===== config.mk =====
export PLATFORM = ihp-sg13g2
export DESIGN_NAME = hamming7_tx_sched
export DESIGN_NICKNAME = d
export VERILOG_FILES = /design/src/rtl/hamming7_tx_sched.sv
export SDC_FILE = /design/constraint.sdc
export NUM_CORES = 1
export LEC_CHECK = 0
export ABC_AREA = 0
export BUFFER_PORTS_ARGS = -buffer_cell sg13g2_buf_2
export CORE_MARGIN = 24
export CORE_UTILIZATION = 54
export DETAILED_ROUTE_END_ITERATION = 7
export PLACE_DENSITY = 0.88
export SETUP_SLACK_MARGIN = 0.15
export SYNTH_ARGS = -nofsm -noshare
export SYNTH_HDL_FRONTEND = slang
export SYNTH_SLANG_ARGS = --single-unit

===== constraint.sdc =====
create_clock -name clock -period 1.5 [get_ports clock]
set_clock_uncertainty 0.1 [all_clocks]
set_input_delay 0.15 -clock clock [delete_from_list [all_inputs] [get_ports clock]]
set_output_delay 0.15 -clock clock [all_outputs]
set_load 0.03 [all_outputs]

===== src/rtl/hamming7_tx_sched.sv =====
// Two-source round-robin scheduler feeding a registered Hamming(7,4)
// encoder with periodic single-bit error injection.
module hamming7_tx_sched #(
  parameter int INJ_PERIOD = 8,
  parameter int CNT_W      = 8
) (
  input  logic       clock,
  input  logic       reset_n,
  input  logic       req0_valid,
  input  logic [3:0] req0_data,
  output logic       req0_ready,
  input  logic       req1_valid,
  input  logic [3:0] req1_data,
  output logic       req1_ready,
  input  logic       inj_en,
  input  logic [2:0] inj_pos,
  output logic       cw_valid,
  output logic [6:0] cw_data,
  output logic       cw_src,
  output logic       cw_err,
  input  logic       cw_ready
);

  typedef enum logic {
    EMPTY = 1'b0,
    FULL  = 1'b1
  } state_t;

  localparam logic [CNT_W-1:0] CNT_LAST =
    CNT_W'(INJ_PERIOD - 1);

  state_t           state_q;
  state_t           state_d;
  logic             last_grant;
  logic [CNT_W-1:0] inj_cnt;

  logic       load;
  logic       grant1;
  logic       accept;
  logic       flip;
  logic [3:0] word;
  logic [6:0] code;
  logic [6:0] mask;

  assign cw_valid = (state_q == FULL);
  assign load     = ~cw_valid | cw_ready;

  // Source 1 wins contention only when source 0 was granted last.
  assign grant1 = req1_valid & (~req0_valid | ~last_grant);

  assign req0_ready = load & ~grant1;
  assign req1_ready = load & grant1;
  assign accept     = load & (req0_valid | req1_valid);

  assign word = grant1 ? req1_data : req0_data;

  // Positions 7..1 = d4 d3 d2 p3 d1 p2 p1
  assign code = {
    word[3], word[2], word[1],
    word[1] ^ word[2] ^ word[3],
    word[0],
    word[0] ^ word[2] ^ word[3],
    word[0] ^ word[1] ^ word[3]
  };

  assign flip = accept & inj_en
              & (inj_cnt == CNT_LAST)
              & (inj_pos != 3'd0);

  always_comb begin
    mask = 7'd0;
    if (flip)
      mask = 7'd1 << (inj_pos - 3'd1);
  end

  always_comb begin
    state_d = state_q;
    unique case (state_q)
      EMPTY: if (accept) state_d = FULL;
      FULL:  if (cw_ready && !accept) state_d = EMPTY;
      default: state_d = EMPTY;
    endcase
  end

  always_ff @(posedge clock or negedge reset_n) begin
    if (!reset_n) begin
      state_q <= EMPTY;
    end else begin
      state_q <= state_d;
    end
  end

  always_ff @(posedge clock or negedge reset_n) begin
    if (!reset_n) begin
      cw_data    <= 7'd0;
      cw_src     <= 1'b0;
      cw_err     <= 1'b0;
      last_grant <= 1'b1;
    end else if (accept) begin
      cw_data    <= code ^ mask;
      cw_src     <= grant1;
      cw_err     <= flip;
      last_grant <= grant1;
    end
  end

  always_ff @(posedge clock or negedge reset_n) begin
    if (!reset_n) begin
      inj_cnt <= '0;
    end else if (!inj_en) begin
      inj_cnt <= '0;
    end else if (accept) begin
      if (inj_cnt == CNT_LAST)
        inj_cnt <= '0;
      else
        inj_cnt <= inj_cnt + 1'b1;
    end
  end

endmodule

===== ihp-sg13g2_excerpts/config.mk =====
# Some lines of ihp-sg13g2/config.mk
# A value set with ?= is a default, which the design's own settings replace.
export DONT_USE_CELLS += \
sg13g2_lgcp_1 \
sg13g2_sighold \
sg13g2_slgcp_1 \
sg13g2_dfrbp_2
export MIN_ROUTING_LAYER    ?= Metal2
export MAX_ROUTING_LAYER    ?= Metal5

===== ihp-sg13g2_excerpts/tech.lef =====
# Some lines of ihp-sg13g2/lef/sg13g2_tech.lef
LAYER Metal2
  TYPE ROUTING ;
  DIRECTION VERTICAL ;
  PITCH 0.48 ;
  WIDTH 0.20 ;
END Metal2
LAYER Metal3
  TYPE ROUTING ;
  DIRECTION HORIZONTAL ;
  PITCH 0.42 ;
  WIDTH 0.20 ;
END Metal3
LAYER Metal4
  TYPE ROUTING ;
  DIRECTION VERTICAL ;
  PITCH 0.48 ;
  WIDTH 0.20 ;
END Metal4
LAYER Metal5
  TYPE ROUTING ;
  DIRECTION HORIZONTAL ;
  PITCH 0.42 ;
  WIDTH 0.20 ;
END Metal5
# Some lines of ihp-sg13g2/lef/sg13g2_stdcell.lef
SITE CoreSite
  CLASS CORE ;
  SIZE 0.48 BY 3.78 ;
END CoreSite

===== ihp-sg13g2_excerpts/setRC.tcl =====
# Some lines of ihp-sg13g2/setRC.tcl
# Resistance in kohm and capacitance in pF, per um of wire. Final timing uses extracted values instead.
set_layer_rc -layer Metal2 -resistance 2.53519E-03 -capacitance 1.69121E-04
set_layer_rc -layer Metal3 -resistance 1.54329E-03 -capacitance 1.82832E-04
set_layer_rc -layer Metal4 -resistance 6.31424E-04 -capacitance 1.66454E-04
set_layer_rc -layer Metal5 -resistance 6.84051E-04 -capacitance 8.57431E-05
set_wire_rc -signal -resistance 2.07259E-03 -capacitance 1.73072E-04
set_wire_rc -clock -resistance 2.48603E-03 -capacitance 1.44812E-04

===== ihp-sg13g2_excerpts/cells.lib =====
/* Parts of the Liberty data used for synthesis and timing (excerpt, values as in the source). It
   holds, for a selection of cell families, the type with the most total area after synthesis (run
   1). Some cells of the worst setup path after layout (run 1) are included. Some of that path's
   arcs have their delay table, with only the index points near the path's slews and loads. Of an
   arc's conditions, only those that set its delay on the path are kept. Everything else is left
   out. */
/* ihp-sg13g2/lib/sg13g2_stdcell_typ_1p20V_25C.lib */
library (sg13g2_stdcell_typ_1p20V_25C) {
  delay_model : table_lookup;
  capacitive_load_unit (1,pf);
  leakage_power_unit : "1pW";
  time_unit : "1ns";
  voltage_unit : "1V";
  nom_temperature : 25;
  nom_voltage : 1.2;
  operating_conditions (sg13g2_stdcell_typ_1p20V_25C) {
    process : 1;
    temperature : 25;
    voltage : 1.2;
  }
  lu_table_template (TIMING_DELAY_7x7ds1) {
    variable_1 : input_net_transition;
    variable_2 : total_output_net_capacitance;
  }
  cell (sg13g2_buf_2) {
    area : 9.072;
    pin (X) {
      direction : "output";
      function : "A";
      max_capacitance : 0.6;
      timing () {
        related_pin : "A";
        timing_sense : positive_unate;
        timing_type : combinational;
        cell_rise (TIMING_DELAY_7x7ds1) {
          index_1 ("0.0966, 0.174");
          index_2 ("0.001, 0.0468, 0.078");
          values ( \
            "0.0935084, 0.164723, 0.20844", \
            "0.117733, 0.190429, 0.234213" \
          );
        }
      }
    }
    pin (A) {
      direction : "input";
      capacitance : 0.00261926;
      rise_capacitance : 0.002663;
      fall_capacitance : 0.00257552;
    }
  }
  cell (sg13g2_dfrbpq_1) {
    area : 48.9888;
    cell_leakage_power : 510.516;
    pin (Q) {
      direction : "output";
      function : "IQ";
      max_capacitance : 0.3;
      timing () {
        related_pin : "CLK";
        timing_sense : non_unate;
        timing_type : rising_edge;
        cell_rise (TIMING_DELAY_7x7ds1) {
          index_1 ("0.0186, 0.0966");
          index_2 ("0.001, 0.0234");
          values ( \
            "0.156312, 0.221556", \
            "0.193883, 0.259702" \
          );
        }
      }
    }
    pin (CLK) {
      direction : "input";
      capacitance : 0.00276968;
      rise_capacitance : 0.00296935;
      fall_capacitance : 0.00253673;
    }
    pin (D) {
      direction : "input";
      capacitance : 0.00141962;
      rise_capacitance : 0.00140953;
      fall_capacitance : 0.00142972;
    }
    pin (RESET_B) {
      direction : "input";
      capacitance : 0.00508666;
      rise_capacitance : 0.00509659;
      fall_capacitance : 0.00507838;
    }
    ff (IQ,IQN) {
      clear : "RESET_B'";
      clocked_on : "CLK";
      next_state : "D";
    }
  }
  cell (sg13g2_mux2_1) {
    area : 18.144;
    cell_leakage_power : 246.339;
    pin (X) {
      direction : "output";
      function : "(!S*A0)+(S*A1)";
      max_capacitance : 0.3;
    }
    pin (A0) {
      direction : "input";
      capacitance : 0.00278055;
      rise_capacitance : 0.00282301;
      fall_capacitance : 0.00273808;
    }
    pin (A1) {
      direction : "input";
      capacitance : 0.00288461;
      rise_capacitance : 0.0029269;
      fall_capacitance : 0.00284232;
    }
    pin (S) {
      direction : "input";
      capacitance : 0.00505031;
      rise_capacitance : 0.00509659;
      fall_capacitance : 0.00500403;
    }
  }
  cell (sg13g2_nand2_1) {
    area : 7.2576;
    cell_leakage_power : 81.2456;
    pin (Y) {
      direction : "output";
      function : "!(A*B)";
      max_capacitance : 0.3;
    }
    pin (A) {
      direction : "input";
      capacitance : 0.00288593;
      rise_capacitance : 0.00292764;
      fall_capacitance : 0.00284422;
    }
    pin (B) {
      direction : "input";
      capacitance : 0.00297812;
      rise_capacitance : 0.00309603;
      fall_capacitance : 0.0028602;
    }
  }
  cell (sg13g2_nand3_1) {
    area : 9.072;
    pin (Y) {
      direction : "output";
      function : "!(A*B*C)";
      max_capacitance : 0.3;
      timing () {
        related_pin : "A";
        timing_sense : negative_unate;
        timing_type : combinational;
        cell_fall (TIMING_DELAY_7x7ds1) {
          index_1 ("0.0186, 0.0966");
          index_2 ("0.001, 0.0234");
          values ( \
            "0.0439296, 0.180243", \
            "0.0694206, 0.217081" \
          );
        }
      }
    }
    pin (A) {
      direction : "input";
      capacitance : 0.00287977;
      rise_capacitance : 0.00291574;
      fall_capacitance : 0.0028438;
    }
    pin (B) {
      direction : "input";
      capacitance : 0.00300949;
      rise_capacitance : 0.00311491;
      fall_capacitance : 0.00290407;
    }
    pin (C) {
      direction : "input";
      capacitance : 0.00297917;
      rise_capacitance : 0.00310025;
      fall_capacitance : 0.00285809;
    }
  }
  cell (sg13g2_nand4_1) {
    area : 10.8864;
    pin (Y) {
      direction : "output";
      function : "!(A*B*C*D)";
      max_capacitance : 0.3;
      timing () {
        related_pin : "D";
        timing_sense : negative_unate;
        timing_type : combinational;
        cell_fall (TIMING_DELAY_7x7ds1) {
          index_1 ("0.0186, 0.0966, 0.174");
          index_2 ("0.001, 0.0234, 0.039");
          values ( \
            "0.0829563, 0.26089, 0.383439", \
            "0.108794, 0.289985, 0.412895", \
            "0.1265, 0.313436, 0.436884" \
          );
        }
      }
    }
    pin (A) {
      direction : "input";
      capacitance : 0.00287103;
      rise_capacitance : 0.00290247;
      fall_capacitance : 0.00283958;
    }
    pin (B) {
      direction : "input";
      capacitance : 0.00301034;
      rise_capacitance : 0.00310698;
      fall_capacitance : 0.00291369;
    }
    pin (C) {
      direction : "input";
      capacitance : 0.00302907;
      rise_capacitance : 0.00313842;
      fall_capacitance : 0.00291972;
    }
    pin (D) {
      direction : "input";
      capacitance : 0.00299934;
      rise_capacitance : 0.00312127;
      fall_capacitance : 0.00287742;
    }
  }
  cell (sg13g2_nor4_2) {
    area : 21.7728;
    pin (Y) {
      direction : "output";
      function : "!(A+B+C+D)";
      max_capacitance : 0.6;
      timing () {
        related_pin : "C";
        timing_sense : negative_unate;
        timing_type : combinational;
        cell_rise (TIMING_DELAY_7x7ds1) {
          index_1 ("0.0186, 0.0966, 0.174");
          index_2 ("0.001, 0.0468");
          values ( \
            "0.0914896, 0.366506", \
            "0.115165, 0.392629", \
            "0.13108, 0.416917" \
          );
        }
      }
    }
    pin (A) {
      direction : "input";
      capacitance : 0.00575888;
      rise_capacitance : 0.00569235;
      fall_capacitance : 0.0058254;
    }
    pin (B) {
      direction : "input";
      capacitance : 0.00571716;
      rise_capacitance : 0.00569981;
      fall_capacitance : 0.0057345;
    }
    pin (C) {
      direction : "input";
      capacitance : 0.00567206;
      rise_capacitance : 0.00570015;
      fall_capacitance : 0.00564397;
    }
    pin (D) {
      direction : "input";
      capacitance : 0.00553397;
      rise_capacitance : 0.00571868;
      fall_capacitance : 0.00534926;
    }
  }
  cell (sg13g2_o21ai_1) {
    area : 9.072;
    cell_leakage_power : 126.64;
    pin (Y) {
      direction : "output";
      function : "!((A1+A2)*B1)";
      max_capacitance : 0.3;
      timing () {
        related_pin : "A2";
        timing_sense : negative_unate;
        timing_type : combinational;
        cell_rise (TIMING_DELAY_7x7ds1) {
          index_1 ("0.0186, 0.0966");
          index_2 ("0.001, 0.0234, 0.039");
          values ( \
            "0.0584838, 0.216364, 0.323736", \
            "0.0878974, 0.251992, 0.359716" \
          );
        }
      }
    }
    pin (A1) {
      direction : "input";
      capacitance : 0.00337155;
      rise_capacitance : 0.00346418;
      fall_capacitance : 0.00327892;
    }
    pin (A2) {
      direction : "input";
      capacitance : 0.0033406;
      rise_capacitance : 0.00352754;
      fall_capacitance : 0.00315366;
    }
    pin (B1) {
      direction : "input";
      capacitance : 0.00320963;
      rise_capacitance : 0.00329962;
      fall_capacitance : 0.00311964;
    }
  }
  cell (sg13g2_xor2_1) {
    area : 14.5152;
    cell_leakage_power : 184.817;
    pin (X) {
      direction : "output";
      function : "(A^B)";
      max_capacitance : 0.3;
      timing () {
        related_pin : "B";
        timing_sense : positive_unate;
        timing_type : combinational;
        when : "!A";
        cell_fall (TIMING_DELAY_7x7ds1) {
          index_1 ("0.0966, 0.174");
          index_2 ("0.001, 0.0234");
          values ( \
            "0.112178, 0.174534", \
            "0.133433, 0.197358" \
          );
        }
      }
    }
    pin (A) {
      direction : "input";
      capacitance : 0.00574527;
      rise_capacitance : 0.00581365;
      fall_capacitance : 0.00567688;
    }
    pin (B) {
      direction : "input";
      capacitance : 0.00513561;
      rise_capacitance : 0.00521677;
      fall_capacitance : 0.00505445;
    }
  }
}

; ---- Use of the excerpt's cells after synthesis (run 1)
[synth_cell_usage]
columns = cell, n, total_area_um2
row1 = dfrbpq_1, 19, 930.8
row2 = xor2_1, 10, 145.2
row3 = nand2_1, 13, 94.3
row4 = o21ai_1, 10, 90.7
row5 = nand3_1, 9, 81.6
row6 = mux2_1, 4, 72.6
row7 = nand4_1, 4, 43.5
row8 = nor4_2, 1, 21.8
row9 = buf_2, 2, 18.1
row10 = other types (19), 58, 602.3
row11 = total, 130, 2101.0

; ---- Worst setup path after layout (run 1), arc by arc
; With extracted wires. A load is pins plus wire; the timer also models wire resistance, so a delay can differ from the table's value at that load.
[layout_launch]
kind = register to register
launch_clk_at_ns = 0.1984
[layout_path_arcs]
columns = cell, arc, edge_in_out, wire_delay_in_ns, in_slew_ns, output_load_pF, arc_delay_ns, out_arrival_ns
row1 = dfrbpq_1, CLK -> Q, rise -> rise, 0.0000, 0.0675, 0.0207, 0.2373, 0.4357
row2 = nand3_1, A -> Y, rise -> fall, 0.0003, 0.0913, 0.0062, 0.1019, 0.5379
row3 = buf_1, A -> X, fall -> fall, 0.0000, 0.0860, 0.0103, 0.1043, 0.6423
row4 = nor4_2, C -> Y, fall -> rise, 0.0001, 0.0419, 0.0037, 0.1146, 0.7571
row5 = buf_2, A -> X, rise -> rise, 0.0000, 0.0988, 0.0317, 0.1416, 0.8987
row6 = nand4_1, D -> Y, rise -> fall, 0.0004, 0.0750, 0.0071, 0.1510, 1.0500
row7 = xor2_1, B -> X, fall -> fall, 0.0001, 0.1242, 0.0049, 0.1308, 1.1809
row8 = o21ai_1, A2 -> Y, fall -> rise, 0.0000, 0.0655, 0.0019, 0.0829, 1.2638
[layout_path_end]
arrival_ns = 1.2638
required_time_ns = 1.4707
slack_ns = 0.2069

==> summary by stage, run 1 <==
Status
The flow ran to the end, and the final reports show no timing, DRC or antenna violations.

Timing
At the pin with the least slew margin, the transition time is 0.275 ns. Setup repair after global routing could not meet its margin everywhere. The number of max-fanout violations in the final report was 0. Derived from the worst setup path, the maximum achievable clock frequency is 773 MHz. Of the available clock period, the critical path in the final layout requires 86.2%. After layout, the minimum clock period comes to 1.29 ns. Setup violations remaining at the end of the flow were counted as 0. The hold violation count in the final report is 0. The post-route worst hold slack is 0.0739 ns. Summed over all failing endpoints, the final setup total negative slack is 0 ns. The final-report max-slew violation count was 0. The worst max-slew margin expressed relative to the limit is 89.0%.

Global route
For this run the aggregate overflow at the end of global routing stands at 0. Entering global routing, the biggest net connects 9 pins. The number of global-route vias before repair is 1061. The first global-routing pass estimated 6.47 mm of wire. The number of antenna violations at the first check in global routing is 0.

The global router's overall resource usage is 4.79%.

Clock tree
The clock latency reported for the late side of the worst-skew pair is 0.20 ns. Clock tree synthesis selected as its root buffer the cell sg13g2_buf_2. Counting every sink on the clock net gives 19. The clock-pin transition on the worst setup and hold timing paths is 0.07 ns. The H-tree was split into 2 levels. The buffer levels on the longest clock path is 2. The total clock buffers created by CTS is 5. The TritonCTS clock tree is built.

Die
The die covers 12200 um2. The standard cell core area is 3510 um2. The horizontal die dimension is 110 um.

The count of pins on the block boundary is 29. The inserted tap cell count is 0. The die boundary height is 110 um. Row generation in the floorplan step produced 15 rows. Once the floorplan was initialized, standard cells occupied 59.8% of the core.

Detailed routing
In the routed design, unresolved DRC markers number 0. The number of antenna-violating nets in the routed design is 0. The detailed router finished its first iteration with 65 violations. Dividing the detail-routed wire length by the instance count gives 23.2 um. Summed over all layers, the routed wires come to 4.09 mm.

The number of vias in the routed layout is 1017. The vias per cell is 5.78. The first-pass detailed-route iteration total is 4.

Synth
The synthesized netlist occupies a cell area of 2100 um2. By area the synthesized netlist is led by sg13g2_dfrbpq_1 44%, sg13g2_xor2_1 6.9%, sg13g2_xnor2_1 5.5%, sg13g2_nand2_1 4.5%, sg13g2_o21ai_1 4.3%. The share of the yosys chip area belonging to registers is 44.3%. The xor and xnor fraction of the mapped netlist area is 12.4%. After synthesis the netlist holds a flip-flop and latch count of 19.

The synthesized netlist devotes 28.6% of its cell area to simple gates. For this run, the leading register cell type out of synthesis is sg13g2_dfrbpq_1. The cell taking the most area after synthesis is sg13g2_dfrbpq_1. Synthesis produced a netlist with a net count of 147.

The total number of yosys warnings is 1. By area, the combinational part of the netlist is dominated by simple AND/OR/NAND/NOR gates. The fraction of the mapped netlist area in compound gates is 8.72%.

After synthesis, the share of cell area in mux cells is 3.45%. By count the netlist is led by 19 x sg13g2_dfrbpq_1, 13 x sg13g2_nand2_1, 10 x sg13g2_o21ai_1, 10 x sg13g2_xor2_1, 9 x sg13g2_nand3_1. In this run the biggest area consumer among cell types represents 44.3% of the synthesized area.

In this run, distinct cell masters in the synthesized netlist total 28. The post-synthesis cell count is 130. Each instance of the synthesized netlist takes up on average 16.2 um2. The most numerous cell in the Yosys netlist is sg13g2_dfrbpq_1.

Placement
Detailed placement finished with a half-perimeter wire length of 3.30 mm. The congestion estimate from routability-driven global placement came to 0.518. Input and output buffers added on the ports amount to 28. The placed standard-cell area is 2370 um2.

Setup path
STA classifies the critical path startpoint as a flip-flop. Walking the worst path, the cells encountered are nand3_1, buf_1, nor4_2, buf_2, nand4_1, xor2_1, o21ai_1. The data required time at the worst endpoint is 1.47 ns.

The setup check on the worst reg-to-reg path leaves a slack of 0.21 ns. STA classifies the critical path endpoint as a flip-flop. The maximum fanout along the worst path is 7. The slowest library cell on the worst path is sg13g2_dfrbpq_1. The arrival time of data at the critical path endpoint is 1.26 ns. For the worst flop-to-flop path, the logic depth is 7. The category of the most critical setup path is reg -> reg. On the worst path, the slowest cell contributes a delay of 0.24 ns.

The worst register-to-register path begins at inj_cnt[0]. In this run the critical register-to-register path is captured at cw_data[4].

Layout
The share of post-route cells with drive strength above 1 is 21.6%. The number of antenna diodes in the final layout is 0. After filler insertion, the fill cell instance count of the layout stands at 169. The total non-filler cell area in the finished layout is 2510 um2. The final net count is 194. The signed area change from the synthesized netlist to the final layout is 19.3%.

Worst hold path
The min-delay analysis places its worst path in the category in -> async.

Job
The max-cap violation count is 0.

Pwr
Across the VDD grid, the largest voltage drop is 3690 uV. The total power density per cell area is 460 nW/um2. In this run the static leakage power is 0.0764 uW.
[registers in the layout, summed over array words and instances, names as in the netlist]
register,count
cw_data,7
cw_err,1
cw_src,1
cw_valid,1
inj_cnt,8
last_grant,1
[worst max path at each step]
stage	startpoint	endpoint	slack (ns)	cells past startpoint
2_1_floorplan	inj_cnt[5]	cw_data[2]	0.29	5
3_3_place_gp	inj_cnt[0]	cw_data[6]	0.24	5
3_5_place_dp	inj_cnt[5]	cw_data[6]	0.14	5
4_1_cts	inj_cnt[5]	cw_data[6]	0.18	6
5_1_grt	inj_cnt[0]	cw_data[6]	0.11	7
6_report	inj_cnt[0]	cw_data[4]	0.21	7
[where the power goes]
part	internal [uW]	switching (uW)
sequential	735	16.4
combinational	91.6	129
clock	68.4	112
[cell usage in the layout (no fill, tap or decap)]
cell type	n
sg13g2_nand2b_1	4
sg13g2_nand3_1	9
sg13g2_and2_1	3
sg13g2_nor4_2	1
sg13g2_buf_1	13
sg13g2_nor4_1	1
sg13g2_dfrbpq_2	1
sg13g2_a21oi_1	3
sg13g2_nor2_1	8
sg13g2_or2_1	1
sg13g2_and3_1	4
sg13g2_inv_1	6
sg13g2_o21ai_1	10
sg13g2_a21o_1	2
sg13g2_xor2_1	10
sg13g2_dlygate4sd3_1	1
sg13g2_buf_2	34
sg13g2_nor3_1	3
sg13g2_and4_1	1
sg13g2_nor2_2	1
sg13g2_a22oi_1	1
sg13g2_nor2b_1	5
sg13g2_nand4_1	4
sg13g2_nand3b_1	2
sg13g2_nand2_1	12
sg13g2_or4_1	3
sg13g2_dfrbpq_1	18
sg13g2_a221oi_1	2
sg13g2_mux2_1	4
sg13g2_nand2_2	1
sg13g2_xnor2_1	8
[critical path, delay by kind of cell (launching register included)]
kind,cells,cell delay [ns]
flops,1,0.24
buf+inv,2,0.24
compound gates,1,0.08
simple gates,3,0.36
xor+xnor,1,0.13
[final cells by class]
cell class                 instances  area (um2)  area share [%]
clock buffer                       5        45.4            1.81
clock inverter                     1        5.44           0.217
inverter                           5        27.2            1.09
multi-input combinational        103        1120            44.8
sequential                        19         933            37.2
timing repair buffer              43         374            14.9
[repair_timing]
item,4_1_cts,5_1_grt
hold buffers,0,1
setup buffers,1,7
endpoints found under the hold margin,0,1
pin swaps,1,6
gates resized for setup,1,1
setup endpoints to repair,4,9
[cell families after synthesis]
logic type | after synthesis
buffers and inverters | 8
DFF | 19
AOI/OAI and AO/OA | 18
and+or+nand+nor | 63
muxes | 4
xor gates and xnor gates | 18
[stage by stage]
stage          worst slack (ns)  instances  total power [uW]  utilization, %
2_1_floorplan             0.289        130               897               -
3_3_place_gp              0.238        161               972            67.6
3_5_place_dp              0.143        161               979            67.6
4_1_cts                   0.176        168              1160            69.4
5_1_grt                   0.113        176              1210            71.4
6_report                  0.207        176              1150            71.4
[metal layers]
metal / vias to the layer above / track usage, % / wire, um
Metal1: 561 / - / -
Metal2: 441 / 12.5 / 2420
Metal3: 15 / 7.27 / 1610
Metal4: 0 / 0 / 64
Metal5: - / 0 / 0
(Power assumes the default switching activity.)
==> inputs of run 2 (changes only) <==
--- a/config.mk
+++ b/config.mk
@@ -8,9 +8,9 @@
 export ABC_AREA = 0
 export BUFFER_PORTS_ARGS = -buffer_cell sg13g2_buf_2
 export CORE_MARGIN = 24
-export CORE_UTILIZATION = 54
+export CORE_UTILIZATION = 49
 export DETAILED_ROUTE_END_ITERATION = 7
-export PLACE_DENSITY = 0.88
+export PLACE_DENSITY = 0.85
 export SETUP_SLACK_MARGIN = 0.15
 export SYNTH_ARGS = -nofsm -noshare
 export SYNTH_HDL_FRONTEND = slang
==> constraint.sdc (replaced) <==
create_clock -name clock -period 1.1 [get_ports clock]
set_clock_uncertainty 0.1 [all_clocks]
set_input_delay 0.11 -clock clock [delete_from_list [all_inputs] [get_ports clock]]
set_output_delay 0.11 -clock clock [all_outputs]
set_load 0.03 [all_outputs]
==> run 2 against run 1 <==
The run now ends with negative setup slack unresolved. Cell count increased by 20%. Sequential power rose by 36%. Non-clock buffer count increased by 34. Fmax grew 4.7%. Flip-flop and latch count did not move. Worst hold slack worse by 0.042 ns. Largest power group unchanged.
==> summary by stage, run 2 (synthesis results as in run 1) <==
Pwr
The part of the total power dissipated in combinational logic is 22.1%. The internal power consumption is 1280 uW. The post-layout total power is 1650 uW. Net switching is 22.4% of the power. The largest voltage drop on the vdd net is 4400 uV. The fraction of power consumed by sequential logic is 61.9%. The reported leakage power is 0.0861 uW.

The clock network power share is 16.0%. The reported net switching power is 370 uW. For this design the ratio of total power to cell area is 573 nW/um2.

Timing
The hold violation count in the final report is 0. Timing would allow up to 810 MHz. The total of endpoints with negative setup slack in the final report is 12. The ratio of final minimum period to clock period is 112%. The final-report max-slew violation count is 0. For the pin with the worst max-slew slack, the measured transition is 0.223 ns. The least setup slack across all paths after layout is -0.135 ns. The minimum clock period after layout is 1.23 ns.

Setup repair after global routing could not meet its margin everywhere. The number of max-fanout violations in the final report is 0. Measured against its own limit, the worst slew margin works out to 91.1%.

Die
The inserted tap cell count is 0. Row generation in the floorplan step produced 16 rows. For this configuration, the core starts out at a cell density of 53.2%. The die boundary height is 113 um. For this design the top-level I/O count stands at 29. The core region is 3950 um2.

The die is 113 um wide. The die outline area is 12900 um2.

Setup path
In this run the worst path has a maximum fanout of 7. STA classifies the critical path endpoint as a flip-flop. The reg-to-reg setup timing slack is -0.13 ns. In this run the critical register-to-register path is launched from inj_cnt[6]. The data required time at the worst endpoint is 1.06 ns.

The depth of the worst register-to-register path is 6. The arrival time of data at the critical path endpoint is 1.20 ns. The kind of start point of the critical path is a flip-flop. In this run the critical register-to-register path is captured at cw_data[2]. The critical path is of the reg -> reg type.

Layout
The share of post-route cells with drive strength above 1 is 25.9%. In the layout the commonest cells are 41 x sg13g2_buf_1, 38 x sg13g2_buf_2, 18 x sg13g2_dfrbpq_1. The most common cell after layout, fill and taps aside is sg13g2_buf_1. The register with the most flip-flops is inj_cnt. The number of fill cells is 180. The largest registers in the layout are inj_cnt (8), cw_data (7). The total inserted antenna cells is 0. Relative to the synthesized area, the layout overhead comes to 37.1%.

For this run, the post-layout net count is 228. The register with the most flip-flops in the layout has 8 of them.

Clock tree
TritonCTS built the clock tree. The longest clock path from root to sink contains 2 buffers. The H-tree depth is 2.

Clock tree synthesis inserted a total of 5 buffers. For the worst-skew pair, the clock arrives at the later sink with an insertion delay of 0.19 ns. CTS saw 19 sinks. In this run the clock root is driven by a sg13g2_buf_2.

The clock-pin transition on the worst setup and hold timing paths is 0.06 ns.

Detailed routing
For this block, the initial DRC count from the detailed router was 108. The vias per cell is 5.83. The number of antenna-violating nets in the routed design is 0.

The first-pass detailed-route iteration total is 5. The DRC violations left is 0. The final routed wirelength across all metal layers is 4.78 mm. Dividing the detail-routed wire length by the instance count gives 22.5 um. The number of vias in the routed layout is 1235.

Global route
The first global-routing pass estimated 7.41 mm of wire. Entering global routing, the biggest net connects 9 pins. The number of global-route vias before repair came to 1220. The global router's overall resource usage is 5.18%. Global routing finished with a remaining overflow of 0. The number of antenna violations at the first check in global routing is 0.

Status
The checks that failed: negative setup slack. The flow ran to the end, but the final reports show violations.

Placement
Before CTS, the worst setup slack after placement is -0.102 ns. Routability-driven placement finished with a final weighted congestion of 0.480. The total of buffers placed on input and output ports is 28. Once detailed placement completed, the half-perimeter wirelength came to 3.54 mm.

Worst hold path
In this run the worst hold path is classified as in -> async.

Job
The tool flagged a number of max-cap violations equal to 0.
run 2: metal layers:
metal,wire (um),vias up,global-route usage (%)
Metal5,0,-,0
Metal4,164,0,0
Metal3,1780,41,6.89
Metal2,2830,563,14.8
Metal1,-,631,-
run 2: power groups by stage:
stage	clock network (uW)	registers, uW	logic [uW]
6_report	264	1020	364
5_1_grt	299	1030	396
4_1_cts	272	1020	349
3_5_place_dp	0	1040	329
3_3_place_gp	0	1030	321
2_1_floorplan	0	1090	157
run 2: critical path, stage by stage, from the launching register on:
cell and delay [ns]:
sg13g2_dfrbpq_1 0.19, sg13g2_or4_1 0.22, sg13g2_nor4_2 0.12, sg13g2_buf_2 0.13, sg13g2_nand4_1 0.13, sg13g2_xor2_1 0.13
sg13g2_o21ai_1 0.08
run 2: layout make-up:
class                           instances  area (um2)  area share, %
Sequential cell                        19         933           32.4
Timing Repair Buffer                   77         691           24.0
Inverter                                5        27.2          0.945
Clock buffer                            7        59.9           2.08
Clock inverter                          1        5.44          0.189
Multi-Input combinational cell        103        1160           40.4
run 2: repair_timing:
item / 4_1_cts / 5_1_grt
cloned: 0 / 0
resized for setup: 6 / 7
pin swaps: 12 / 6
hold buffers: 0 / 0
setup buffers: 7 / 6
endpoints found under the setup margin: 17 / 19
run 2: worst max path at each step:
stage | startpoint | to | slack [ns]
after floorplan | inj_cnt[6] | cw_data[2] | -0.11
after detailed placement | inj_cnt[6] | cw_data[4] | -0.10
after global routing | inj_cnt[6] | cw_data[2] | -0.19
after global placement | inj_cnt[6] | cw_data[4] | -0.07
final | inj_cnt[6] | cw_data[2] | -0.13
after CTS | inj_cnt[6] | cw_data[4] | -0.13
run 2: per-stage QoR:
step / area (um2) / cells / util (%) / TNS (ns) / hold WS (ns)
floorplan: 2170 / 130 / - / -0.560 / 0.0965
global placement: 2630 / 191 / 66.5 / -0.384 / 0.171
detailed placement: 2630 / 191 / 66.5 / -0.579 / 0.178
CTS: 2790 / 206 / 70.7 / -0.757 / 0.0228
global route: 2880 / 212 / 73.0 / -1.70 / 0.00972
finish: 2880 / 212 / 73.0 / -0.840 / 0.0315
